File: config.mk
export PLATFORM = asap7
export DESIGN_NAME = servo_scheduler
export DESIGN_NICKNAME = d
export VERILOG_FILES = /design/src/rtl/servo_scheduler.sv
export SDC_FILE = /design/constraint.sdc
export NUM_CORES = 1
export LEC_CHECK = 0
export BUFFER_PORTS_ARGS = -buffer_cell BUFx2_ASAP7_75t_R
export CORE_UTILIZATION = 60
export CORNER = WC
export CTS_BUF_LIST = BUFx8_ASAP7_75t_R
export CTS_CLUSTER_DIAMETER = 8
export CTS_CLUSTER_SIZE = 25
export DETAILED_ROUTE_END_ITERATION = 16
export PLACE_DENSITY = 0.89
export SLEW_MARGIN = 10
export SYNTH_ARGS = -nofsm -noshare
export SYNTH_HDL_FRONTEND = slang
export SYNTH_SLANG_ARGS = --single-unit
export TNS_END_PERCENT = 20
File: constraint.sdc
# times in ps, capacitances in fF
create_clock -name clk -period 975 [get_ports clk]
set_clock_uncertainty 5 [all_clocks]
set_input_delay 48.75 -clock clk [delete_from_list [all_inputs] [get_ports clk]]
set_output_delay 48.75 -clock clk [all_outputs]
set_load 2 [all_outputs]
File: src/rtl/servo_scheduler.sv
// rtl/servo_scheduler.sv - moves one of four servos at a time toward a clamped goal duty
// Ports:
//   clk          system clock, rising edge
//   rst          asynchronous active-low reset
//   req[3:0]     per-servo move request (0 arm, 1 left, 2 middle, 3 right), held until ack
//   target       four packed DUTY_W requested duties, servo n at [n*DUTY_W +: DUTY_W]
//   period_done  per-servo PWM end-of-period strobe
//   servo_duty   four packed DUTY_W duty commands, same packing as target
//   ack[3:0]     one-cycle completion pulse to the granted servo
//   busy         high whenever the scheduler is not idle
//   active[1:0]  index of the granted servo
// Build option: SERVO_RAMP_EN defined -> ramp by STEP per period; undefined -> jump to goal in one update.
module servo_scheduler #(
  parameter int DUTY_W         = 21,
  parameter int STEP           = 10000,
  parameter int MIN_DUTY       = 100000,
  parameter int MAX_DUTY       = 200000,
  parameter int HOME_DUTY      = 150000,
  parameter int SETTLE_PERIODS = 2
) (
  input  logic                clk,
  input  logic                rst,
  input  logic [3:0]          req,
  input  logic [4*DUTY_W-1:0] target,
  input  logic [3:0]          period_done,
  output logic [4*DUTY_W-1:0] servo_duty,
  output logic [3:0]          ack,
  output logic                busy,
  output logic [1:0]          active
);

`ifdef SERVO_RAMP_EN
  localparam int stepSize = STEP;
`else
  // A step at least as wide as the clamp window always lands on goal in one update.
  localparam int stepSize = (STEP > MAX_DUTY - MIN_DUTY) ? STEP : (MAX_DUTY - MIN_DUTY);
`endif

  localparam logic [DUTY_W-1:0] stepD   = DUTY_W'(stepSize);
  localparam logic [DUTY_W-1:0] minD    = DUTY_W'(MIN_DUTY);
  localparam logic [DUTY_W-1:0] maxD    = DUTY_W'(MAX_DUTY);
  localparam logic [DUTY_W-1:0] homeD   = DUTY_W'(HOME_DUTY);
  localparam logic [7:0]        settleD = 8'(SETTLE_PERIODS);

  typedef enum logic [2:0] {IDLE, LOAD, RAMP, SETTLE, DONE} stateT;

  stateT             state, nextState;
  logic [1:0]        activeIdx, rrPtr, grantIdx;
  logic              grantFound;
  logic [DUTY_W-1:0] duty [4];
  logic [DUTY_W-1:0] tgt [4];
  logic [DUTY_W-1:0] goal, curDuty, nextDuty, clampedTarget;
  logic [7:0]        settleCnt;
  logic              pdActive, settleDone;

  for (genvar g = 0; g < 4; g++) begin : gPack
    assign tgt[g] = target[g*DUTY_W +: DUTY_W];
    assign servo_duty[g*DUTY_W +: DUTY_W] = duty[g];
  end

  assign curDuty  = duty[activeIdx];
  assign pdActive = period_done[activeIdx];
  assign active   = activeIdx;

  // Round-robin search starting at the servo after the last grant.
  always_comb begin
    grantFound = 1'b0;
    grantIdx   = rrPtr;
    for (int i = 0; i < 4; i++) begin
      if (!grantFound && req[rrPtr + 2'(i)]) begin
        grantFound = 1'b1;
        grantIdx   = rrPtr + 2'(i);
      end
    end
  end

  always_comb begin
    clampedTarget = tgt[activeIdx];
    if (tgt[activeIdx] < minD)
      clampedTarget = minD;
    else if (tgt[activeIdx] > maxD)
      clampedTarget = maxD;
  end

  // Goal and current duty both sit inside the clamp window, so stepping toward
  // goal can neither wrap nor leave the window.
  always_comb begin
    nextDuty = curDuty;
    if (goal > curDuty)
      nextDuty = (goal - curDuty <= stepD) ? goal : curDuty + stepD;
    else if (curDuty > goal)
      nextDuty = (curDuty - goal <= stepD) ? goal : curDuty - stepD;
  end

  assign settleDone = (settleCnt >= settleD) || (pdActive && (settleCnt + 8'd1 >= settleD));

  always_ff @(posedge clk or negedge rst) begin
    if (!rst)
      state <= IDLE;
    else
      state <= nextState;
  end

  always_comb begin
    nextState = state;
    ack       = 4'b0000;
    busy      = (state != IDLE);
    case (state)
      IDLE:    if (grantFound) nextState = LOAD;
      LOAD:    nextState = RAMP;
      RAMP:    if (curDuty == goal) nextState = SETTLE;
      SETTLE:  if (settleDone) nextState = DONE;
      DONE: begin
        ack       = 4'b0001 << activeIdx;
        nextState = IDLE;
      end
      default: nextState = IDLE;
    endcase
  end

  always_ff @(posedge clk or negedge rst) begin
    if (!rst) begin
      for (int n = 0; n < 4; n++) duty[n] <= homeD;
      activeIdx <= 2'd0;
      rrPtr     <= 2'd0;
      goal      <= homeD;
      settleCnt <= 8'd0;
    end else begin
      case (state)
        IDLE: begin
          if (grantFound) begin
            activeIdx <= grantIdx;
            rrPtr     <= grantIdx + 2'd1;
          end
        end
        LOAD: begin
          goal      <= clampedTarget;
          settleCnt <= 8'd0;
        end
        // The new duty becomes visible the cycle after the period strobe, i.e.
        // at the start of the next PWM period.
        RAMP: begin
          if (pdActive && (curDuty != goal)) duty[activeIdx] <= nextDuty;
        end
        SETTLE: begin
          if (pdActive) settleCnt <= settleCnt + 8'd1;
        end
        default: ;
      endcase
    end
  end

endmodule

# Yosys cells after proc, flatten, opt, wreduce, memory -nomap -nowiden
# Cells that the tools add are included.
# classes
order_cmp	15
reduce_logical	17
n_bitwise	1
n_eq_ne	10
shift	1
mux	39
addsub	9
# op_table
operator	n
$mux W21	11
$bmux W21 S2	2
$bwmux W84	1
$demux W21 S2	1
$gt A21 B21 Y1	2
$le A21 B17 Y1 const B	2
$sub A21 B21 Y21	2
$add A21 B17 Y21 const B	1
$eq A21 B21 Y1	1
$gt A21 B18 Y1 const B	1
$lt A21 B17 Y1 const B	1
$ne A21 B21 Y1	1
$sub A21 B17 Y21 const B	1
$ge A8 B2 Y1 const B	2
$pmux W8 S2	1
$lt A2 B3 Y1 const B	5
$pmux W3 S4	1
$bmux W1 S2	5
$mux W1	9
$mux W3	3
$add A8 B1 Y8 const B	1
$mux W8	1
$ne A2 B2 Y1 const B	4
$eq A3 B2 Y1 const B	2
18 further kinds	31
# totals
register_bits	120
input_bits	94
output_inout_bits	91
word_cells	101

# Depth between registers and ports, before layout
# Gate-level depths: netlist (run 1).
# logic_depth
ltp_word	14
ltp_mapped	20
depth_no_buf	13

# Least setup slack after synthesis (run 1)
# Ideal clock, no wire load.
# synth_timing
kind	register to register
from	register activeIdx[1], in the netlist active[1]
to	register duty (netlist bit servo_duty[55])
t_arrival_ps	897.4
synth_period_minus_slack_ps	936.8
setup_time_ps	34.5
path_slack_ps	38.2
path_stages_with_launch	17
path_buffers	3
cell_sequence	DFFASRHQNx1 > INVx1 > BUFx2 > BUFx2 > AO211x2 > AO21x1 > AND4x1 > AND2x2 > AND3x1 > AOI211x1 > XOR2x2 > AND5x1 > OAI21x1 > BUFx2 > OA211x2 > AOI21x1 > AO31x2
# synth_via
elab_chain_cells	10
elab_cells_between_ends	27
classes_between	add/sub: 4; order compare: 6; eq/ne: 1; mux: 12; bitwise: 1; reduce/logical: 3
# synth_rtl
element	line	source
start: declaration	48	logic [1:0] activeIdx, rrPtr, grantIdx;
start signal: assignment	132	activeIdx <= grantIdx;
$not A2 Y3 (not written as such)	61, 143	
$bmux W21 S2	61	assign curDuty = duty[activeIdx];
$mux W21 (not written as such) (2 in a row)	61	
$sub A21 B21 Y21	92	nextDuty = (curDuty - goal <= stepD) ? goal : curDuty - stepD;
$le A21 B17 Y1	92	
$mux W21	92	
$mux W21	91	else if (curDuty > goal)
$mux W21	89	if (goal > curDuty)
$bwmux W84	143	if (pdActive && (curDuty != goal)) duty[activeIdx] <= nextDuty;
end signal: indexed assignment	143	
end: declaration	50	logic [DUTY_W-1:0] duty [4];
# Several ways; a longest one is shown, not always the timed one. The select of a mux whose other input is x is not followed.
# A chain may end at the register's enable or synchronous reset.

# Final worst setup path (run 1)
# layout_timing
from	register activeIdx[0], in the netlist active[0]
to	register duty (netlist bit servo_duty[46])
# The elaborated chain is that of the path after synthesis.

==> key figures, run 1 <==
Drt
  – DRC Markers: 0
  – M2 Wirelength: about 1300 um
  – Initial drt markers: 404
  – M4 wire length: 825 um
  – Vias: 15000
  – M3 WL: 2370 um
  – Final wirelength: 4700 um
  – Final ANT Viol Nets: 0
  – Avg WL per Cell: 2.59 um
  – Vias/cell: about 8.3
  – TritonRoute pass-1 iters: 4

Synthesis
  – Area contributors post-synth: DFFASRHQNx1 26%, AO21x1 6.6%, OA211x2 4.4%
  – Synth Area per Inst: 0.127 um2
  – Syn Inst Count: 1348
  – Top-area cell type share of the netlist area: a little over a quarter
  – Post-Syn Area: 171 um2
  – Share of the yosys chip area belonging to registers: a little over a quarter
  – Yosys Warn Count: 1
  – Largest area contributor in the netlist: DFFASRHQNx1
  – Count of different cell masters after synthesis: 45
  – Synth Register Bits: 117

STA
  – Pin slew with the least headroom to its limit: 244 ps
  – Final setup viols: 0
  – Minimum clock period: ~970 ps
  – Final hold vios: 6
  – Fmax: 1030 MHz
  – WHS: -0.699 ps
  – RSZ-0062 raised after global routing: no
  – Period utilization: 99.4%
  – Final slew viol count: 0
  – Rel. slew slack: 23.7%

Outcome
  – Failing checks: hold timing
  – Status: complete, but fails checks

Clock network
  – Clock Path Buffers: 2
  – Worst-skew pair later-pin latency: approximately 100 ps
  – TritonCTS Buffers: 17
  – H-tree depth: 4
  – Clock transition at the registers of the reported paths: 25 ps
  – CTS tree: built
  – CTS Sinks: 117
  – Clk root buf: BUFx8

Placed design
  – Placer Congestion: 0.699
  – I/O Buffers: 184
  – Placed Area: slightly below 200 um2
  – Placed wire-length estimate: roughly 3700 um
  – Placed cell count: 1767

Setup path
  – Worst reg2reg endpoint: servo_duty[46]
  – Worst Setup End Kind: register
  – Worst Reg2Reg Path Length in Cells: 17
  – Worst r2r src: active[0]
  – CP Capture Point: servo_duty[46]
  – Critical Path Fanout Max: 22
  – Crit path launch: active[0]
  – FF-to-FF setup slack: around 5.6 ps
  – Crit path arrival time: 1051 ps
  – Critical path class: register to register
  – Critical Path RT: 1056 ps
  – Setup crit start kind: register

Layout
  – Share of cells above drive strength 1: roughly two fifths
  – Diode count: 0
  – Most frequent cells in the layout: 250 x BUFx2, 154 x INVx1, 127 x AO21x1
  – Final Non-Filler Cells: 1813
  – Area delta synth->final: 16.7%
  – Post-Layout Inst Area: 199 um2
  – Most common cell after layout, fill and taps aside: BUFx2
  – Utilization after layout: 70.8%
  – Final nets: about 1800

Global routing
  – Vias in the first global route: 13400
  – Remaining Overflow, GRT: 0
  – First-pass GRT wire length: ~7000 um
  – GRT Util Overall: 15.3%
  – Largest net degree at the start of global routing: 67

Floorplanning
  – Die height: 18.9 um
  – Die X: 18.9 um
  – # IOs: 185
  – Die area: 356 um2
  – Starting density of the core: 60.7%
  – Total core area: about 280 um2
  – Std-Cell Rows: 62

Worst hold path
  – Worst hold path class: input port to async pin

Job
  – Maximum capacitance violations: 0
metrics by stage:
stage          worst slack, ps  setup TNS [ps]
3_5_place_dp              3.21               0
4_1_cts                 -0.602          -0.911
2_1_floorplan             38.2               0
5_1_grt                  0.577               0
3_3_place_gp              14.9               0
6_report                  5.60               0
area by class of cell:
class                   count  area [um2]
tie cells                 117        5.12
fillers                  1281        82.1
clock buffers              18        3.15
inverters                 155        6.87
well taps                 124        3.62
repair inverters            1      0.0875
flip-flops and latches    117        44.4
clock inverters            14        1.24
multi-input cells         986         112
repair buffers            281        22.3
registers in the layout (all words and copies together), names as in the netlist:
name	flops
state	3
goal	18
active	2
settleCnt	8
rrPtr	2
servo_duty	84
routing by layer:
metal / GRT usage [%] / vias up / part of all wire (%)
M4: 5.90 / 190 / 18
M6: 0 / 0 / 0.021
M2: 32.1 / 7827 / 28
M3: 32.3 / 1634 / 50
M5: 3.99 / 2 / 3.6
M1: - / 5375 / -
M7: 0 / - / 0
worst min path at each step:
stage | startpoint | to
2_1_floorplan | rst | goal[11]
3_3_place_gp | rst | servo_duty[51]
3_5_place_dp | rst | servo_duty[51]
4_1_cts | rst | servo_duty[30]
5_1_grt | rst | servo_duty[73]
6_report | rst | servo_duty[73]
synth_stat cells:
cell type,number
OR3x1,48
OA211x2,64
NAND3x1,13
AND2x2,71
AND3x1,72
OR2x2,63
BUFx6f,7
AO21x2,1
NAND2x2,1
AND3x4,1
AO211x2,25
BUFx12f,1
XOR2x2,5
AO31x2,10
BUFx4f,1
OA21x2,65
XNOR2x1,2
OA31x2,30
OA22x2,10
AO221x1,10
NAND2x1,84
BUFx2,63
AO21x1,129
AND4x1,27
TIEHIx1,1
AOI22x1,13
DFFASRHQNx1,117
AND5x1,8
NOR3x1,3
OR4x1,25
OR5x1,5
OAI21x1,36
AOI211x1,24
XNOR2x2,23
AND4x2,1
AO22x1,12
AOI221x1,18
AO32x1,8
INVx4,1
NOR2x1,51
MAJx2,10
AOI21x1,15
INVx1,154
OAI22x1,3
BUFx3,17
repair_timing:
action,CTS,global route
gates cloned,0,4
hold buffers,1,0
setup buffers,0,9
resized for setup,0,30
pin swaps,0,18
setup endpoints to repair,2,68
endpoints found under the hold margin,26,0
logic make-up (layout without fill, tap and decap cells):
group | count (synthesis) | in the layout | synth area share (%)
xor+xnor | 30 | 30 | 2.84
fa+ha+maj | 10 | 10 | 0.769
buf+inv | 244 | 469 | 8.39
simple gates | 473 | 473 | 25.7
other cells | 1 | 117 | 0.0256
compound gates | 473 | 473 | 36.2
flops | 117 | 117 | 26.0
worst max-delay path, cell delays in order, from the launching register on:
cell and delay, ps:
DFFASRHQNx1 111, BUFx6f 48, BUFx12f 32, NAND2x1 21, OA211x2 67, OR3x2 75
AND4x2 42, BUFx3 36, AO21x1 35, AO221x1 60, XNOR2x2 49, AO221x1 35
AOI211x1 32, OA21x2 58, AO32x1 54, BUFx6f 41, OR5x1 76, OA211x2 56
Power of run 1 is not shown: default switching activity piles up to over one toggle a cycle in this logic, so the estimate is an artifact.
==> run 2: changes to the inputs <==
--- a/config.mk
+++ b/config.mk
@@ -5,6 +5,7 @@
 export SDC_FILE = /design/constraint.sdc
 export NUM_CORES = 1
 export LEC_CHECK = 0
+export ABC_AREA = 1
 export BUFFER_PORTS_ARGS = -buffer_cell BUFx2_ASAP7_75t_R
 export CORE_UTILIZATION = 60
 export CORNER = WC
==> run 2 against run 1 <==
Compared with the run above: the flow still finishes with violations (hold timing); non-clock buffer count is 41 lower; global-route usage is 0.58 points lower; utilization is 0.54 points lower; synthesized cell count is 11% higher.
==> key figures, run 2 <==
STA
  – Final setup viols: 0
  – Minimum clock period: 953 ps
  – RSZ-0062 raised after global routing: no
  – Final hold vios: 5
  – Final slew viol count: 0
  – Period utilization: 97.8%
  – Fmax: 1050 MHz
  – Rel. slew slack: between 20% and 30%
  – Post-layout worst setup margin: 21.7 ps
  – Pin slew with the least headroom to its limit: 227 ps
  – WHS: -0.577 ps
  – Setup TNS: 0 ps

Synthesis
  – Syn Inst Count: ~1500
  – Xor and xnor area share after synthesis: just under 6%
  – Dominant synthesized flop cell: DFFASRHQNx1
  – Area contributors post-synth: DFFASRHQNx1 25%, AOI21x1 11%, OAI21x1 9.9%
  – Adder-cell share of the synthesized area: 0%
  – Post-Syn Area: 181 um2
  – Compound-Gate Fraction of Synth Area: 30.8%
  – Share of the yosys chip area belonging to registers: 24.6%
  – Largest area contributor in the netlist: DFFASRHQNx1
  – Synth Register Bits: 117
  – Top-area cell type share of the netlist area: between 20 and 25%
  – Synth Area per Inst: between 0.1 and 0.15 um2
  – Post-synthesis simple-gate area fraction: 28.8%
  – Most common cell in the synthesized netlist: INVx1
  – Count of different cell masters after synthesis: 41
  – Async S/R FF share, synth: 100%
  – Largest family of logic cells by synthesized area: compound AO/OA/AOI/OAI gates
  – Yosys Warn Count: 1
  – Synth cell count leaders: 239 x INVx1, 202 x NOR2x1, 172 x AOI21x1

Layout
  – Final nets: around 1900
  – Most frequent cells in the layout: 239 x INVx1, 212 x BUFx2, 198 x NOR2x1
  – Area delta synth->final: 14.3%
  – Storage element area: 44.4 um2
  – Share of cells above drive strength 1: 26.6%
  – Max FFs per register: 84
  – Area occupied by multi-input gates: about 120 um2
  – Most common cell after layout, fill and taps aside: INVx1
  – Diode count: 0
  – # fillers: about 1400

Floorplanning
  – Die X: between 15 and 20 um
  – Std-Cell Rows: 63
  – Starting density of the core: 61.4%
  – Die height: about 19 um
  – # IOs: 185
  – Die area: roughly 370 um2
  – Total core area: 294 um2

Outcome
  – Failing checks: hold timing
  – Status: complete, but fails checks

Placed design
  – Placed wire-length estimate: between 3000 and 4000 um
  – DP Worst Slack: 2.60 ps
  – I/O Buffers: 184
  – Placer Congestion: 0.634

Clock network
  – Clock transition at the registers of the reported paths: 24 ps
  – TritonCTS Buffers: 17
  – Clk root buf: BUFx8
  – H-tree depth: 4
  – CTS Sinks: between 100 and 150
  – CTS tree: built
  – Clock Path Buffers: 2
  – Worst-skew pair later-pin latency: between 90 and 100 ps

Global routing
  – Vias in the first global route: approximately 13000
  – Largest net degree at the start of global routing: 72
  – GRT Util Overall: 14.7%
  – Remaining Overflow, GRT: 0
  – First-pass GRT wire length: 6900 um

Drt
  – TritonRoute pass-1 iters: 6
  – M4 wire length: a little under 700 um
  – M2 Wirelength: 1340 um
  – Final ANT Viol Nets: 0
  – Final wirelength: 4480 um
  – M3 WL: 2330 um
  – Vias: 14500
  – Avg WL per Cell: ~2.3 um
  – DRC Markers: 0
  – Initial drt markers: 285
  – Vias/cell: ~7.5

Setup path
  – Crit path arrival time: 1011 ps
  – Slowest stage delay, CP: 86 ps
  – Worst Path Buf+Inv: 6
  – CP top delay family: simple AND/OR/NAND/NOR gates
  – Critical Path Fanout Max: 26
  – Worst r2r src: active[0]
  – Critical Path RT: 1033 ps
  – Worst path cell trace: BUFx3, BUFx3, BUFx4, NAND2x1, AOI21x1, OAI21x1, NAND2x2, INVx1, NAND2x1, NOR2x1, NAND2x1, INVx1, OAI21x1, NAND3x1, NAND2x1, NOR2x1, NAND2x1, AOI21x1, BUFx6f, OAI21x1, OAI21x1, OAI21x1, NAND2x2
  – Crit path launch: active[0]
  – Slowest CP cell: DFFASRHQNx1
  – Worst Setup End Kind: register
  – Setup crit start kind: register
  – Critical path class: register to register

Worst hold path
  – Worst hold path class: input port to async pin

Job
  – Maximum capacitance violations: 0
## run 2: cell type report
cell class                      instances  area share (%)
Clock buffer                           21            1.78
Clock inverter                         11           0.438
Inverter                              248            5.38
Multi-Input combinational cell       1068            57.5
Sequential cell                       117            21.5
Tap cell                              126            1.78
Tie cell                              117            2.48
Timing Repair Buffer                  240            9.12
## run 2: stage by stage
stage                     hold slack (ps)  utilization (%)  std cells  area (um2)
after floorplan                     0.908                -       1613         186
after global placement               82.1             67.9       1897         200
after detailed placement             83.9             67.9       1897         200
after CTS                            2.12             69.5       1930         204
after global routing                0.837             70.3       1948         207
final                              -0.577             70.3       1948         207
## run 2: cell families (layout without fill, tap and decap cells)
logic type | after synthesis | count (layout)
xor gates and xnor gates | 66 | 66
buffers and inverters | 311 | 520
and+or+nand+nor | 524 | 524
AOI/OAI and AO/OA | 478 | 478
DFF | 117 | 117
other | 1 | 117
## run 2: final timing paths
check	end	slack, ps	cells after the start
worst min register to register	active[1]	83	1
worst max register to register	servo_duty[52]	22	23
worst min-delay path	servo_duty[34]	-0.6	2
worst max-delay path	servo_duty[52]	22	23
max in group asynchronous	servo_duty[4]	712	3
min in group clk	goal[1]	17	5
## run 2: worst register-to-register path, stage delays in order (launching register included)
cell	delay, ps
DFFASRHQNx1	86
BUFx3	43
BUFx3	35
BUFx4	66
NAND2x1	40
AOI21x1	25
OAI21x1	55
NAND2x2	35
INVx1	40
NAND2x1	38
NOR2x1	48
NAND2x1	36
INVx1	26
OAI21x1	22
NAND3x1	25
NAND2x1	19
NOR2x1	22
NAND2x1	23
AOI21x1	39
BUFx6f	57
OAI21x1	37
OAI21x1	47
OAI21x1	32
NAND2x2	22
## run 2: repair_timing
item / 4_1_cts / 5_1_grt
cloned: 0 / 1
pin swaps: 0 / 3
resized for setup: 1 / 14
endpoints found under the hold margin: 38 / 0
hold buffers: 1 / 0
setup buffers: 0 / 17
endpoints found under the setup margin: 16 / 83
## run 2: layer usage
metal  part of all wire (%)  track usage, %  up-vias
M1                        -               -     5354
M7                        0               0        -
M6                        0               0        2
M4                       16            4.91      146
M2                       30            31.6     7753
M3                       52            31.9     1274
M5                      2.6            2.78        3
Power of run 2 is left out for the same reason.
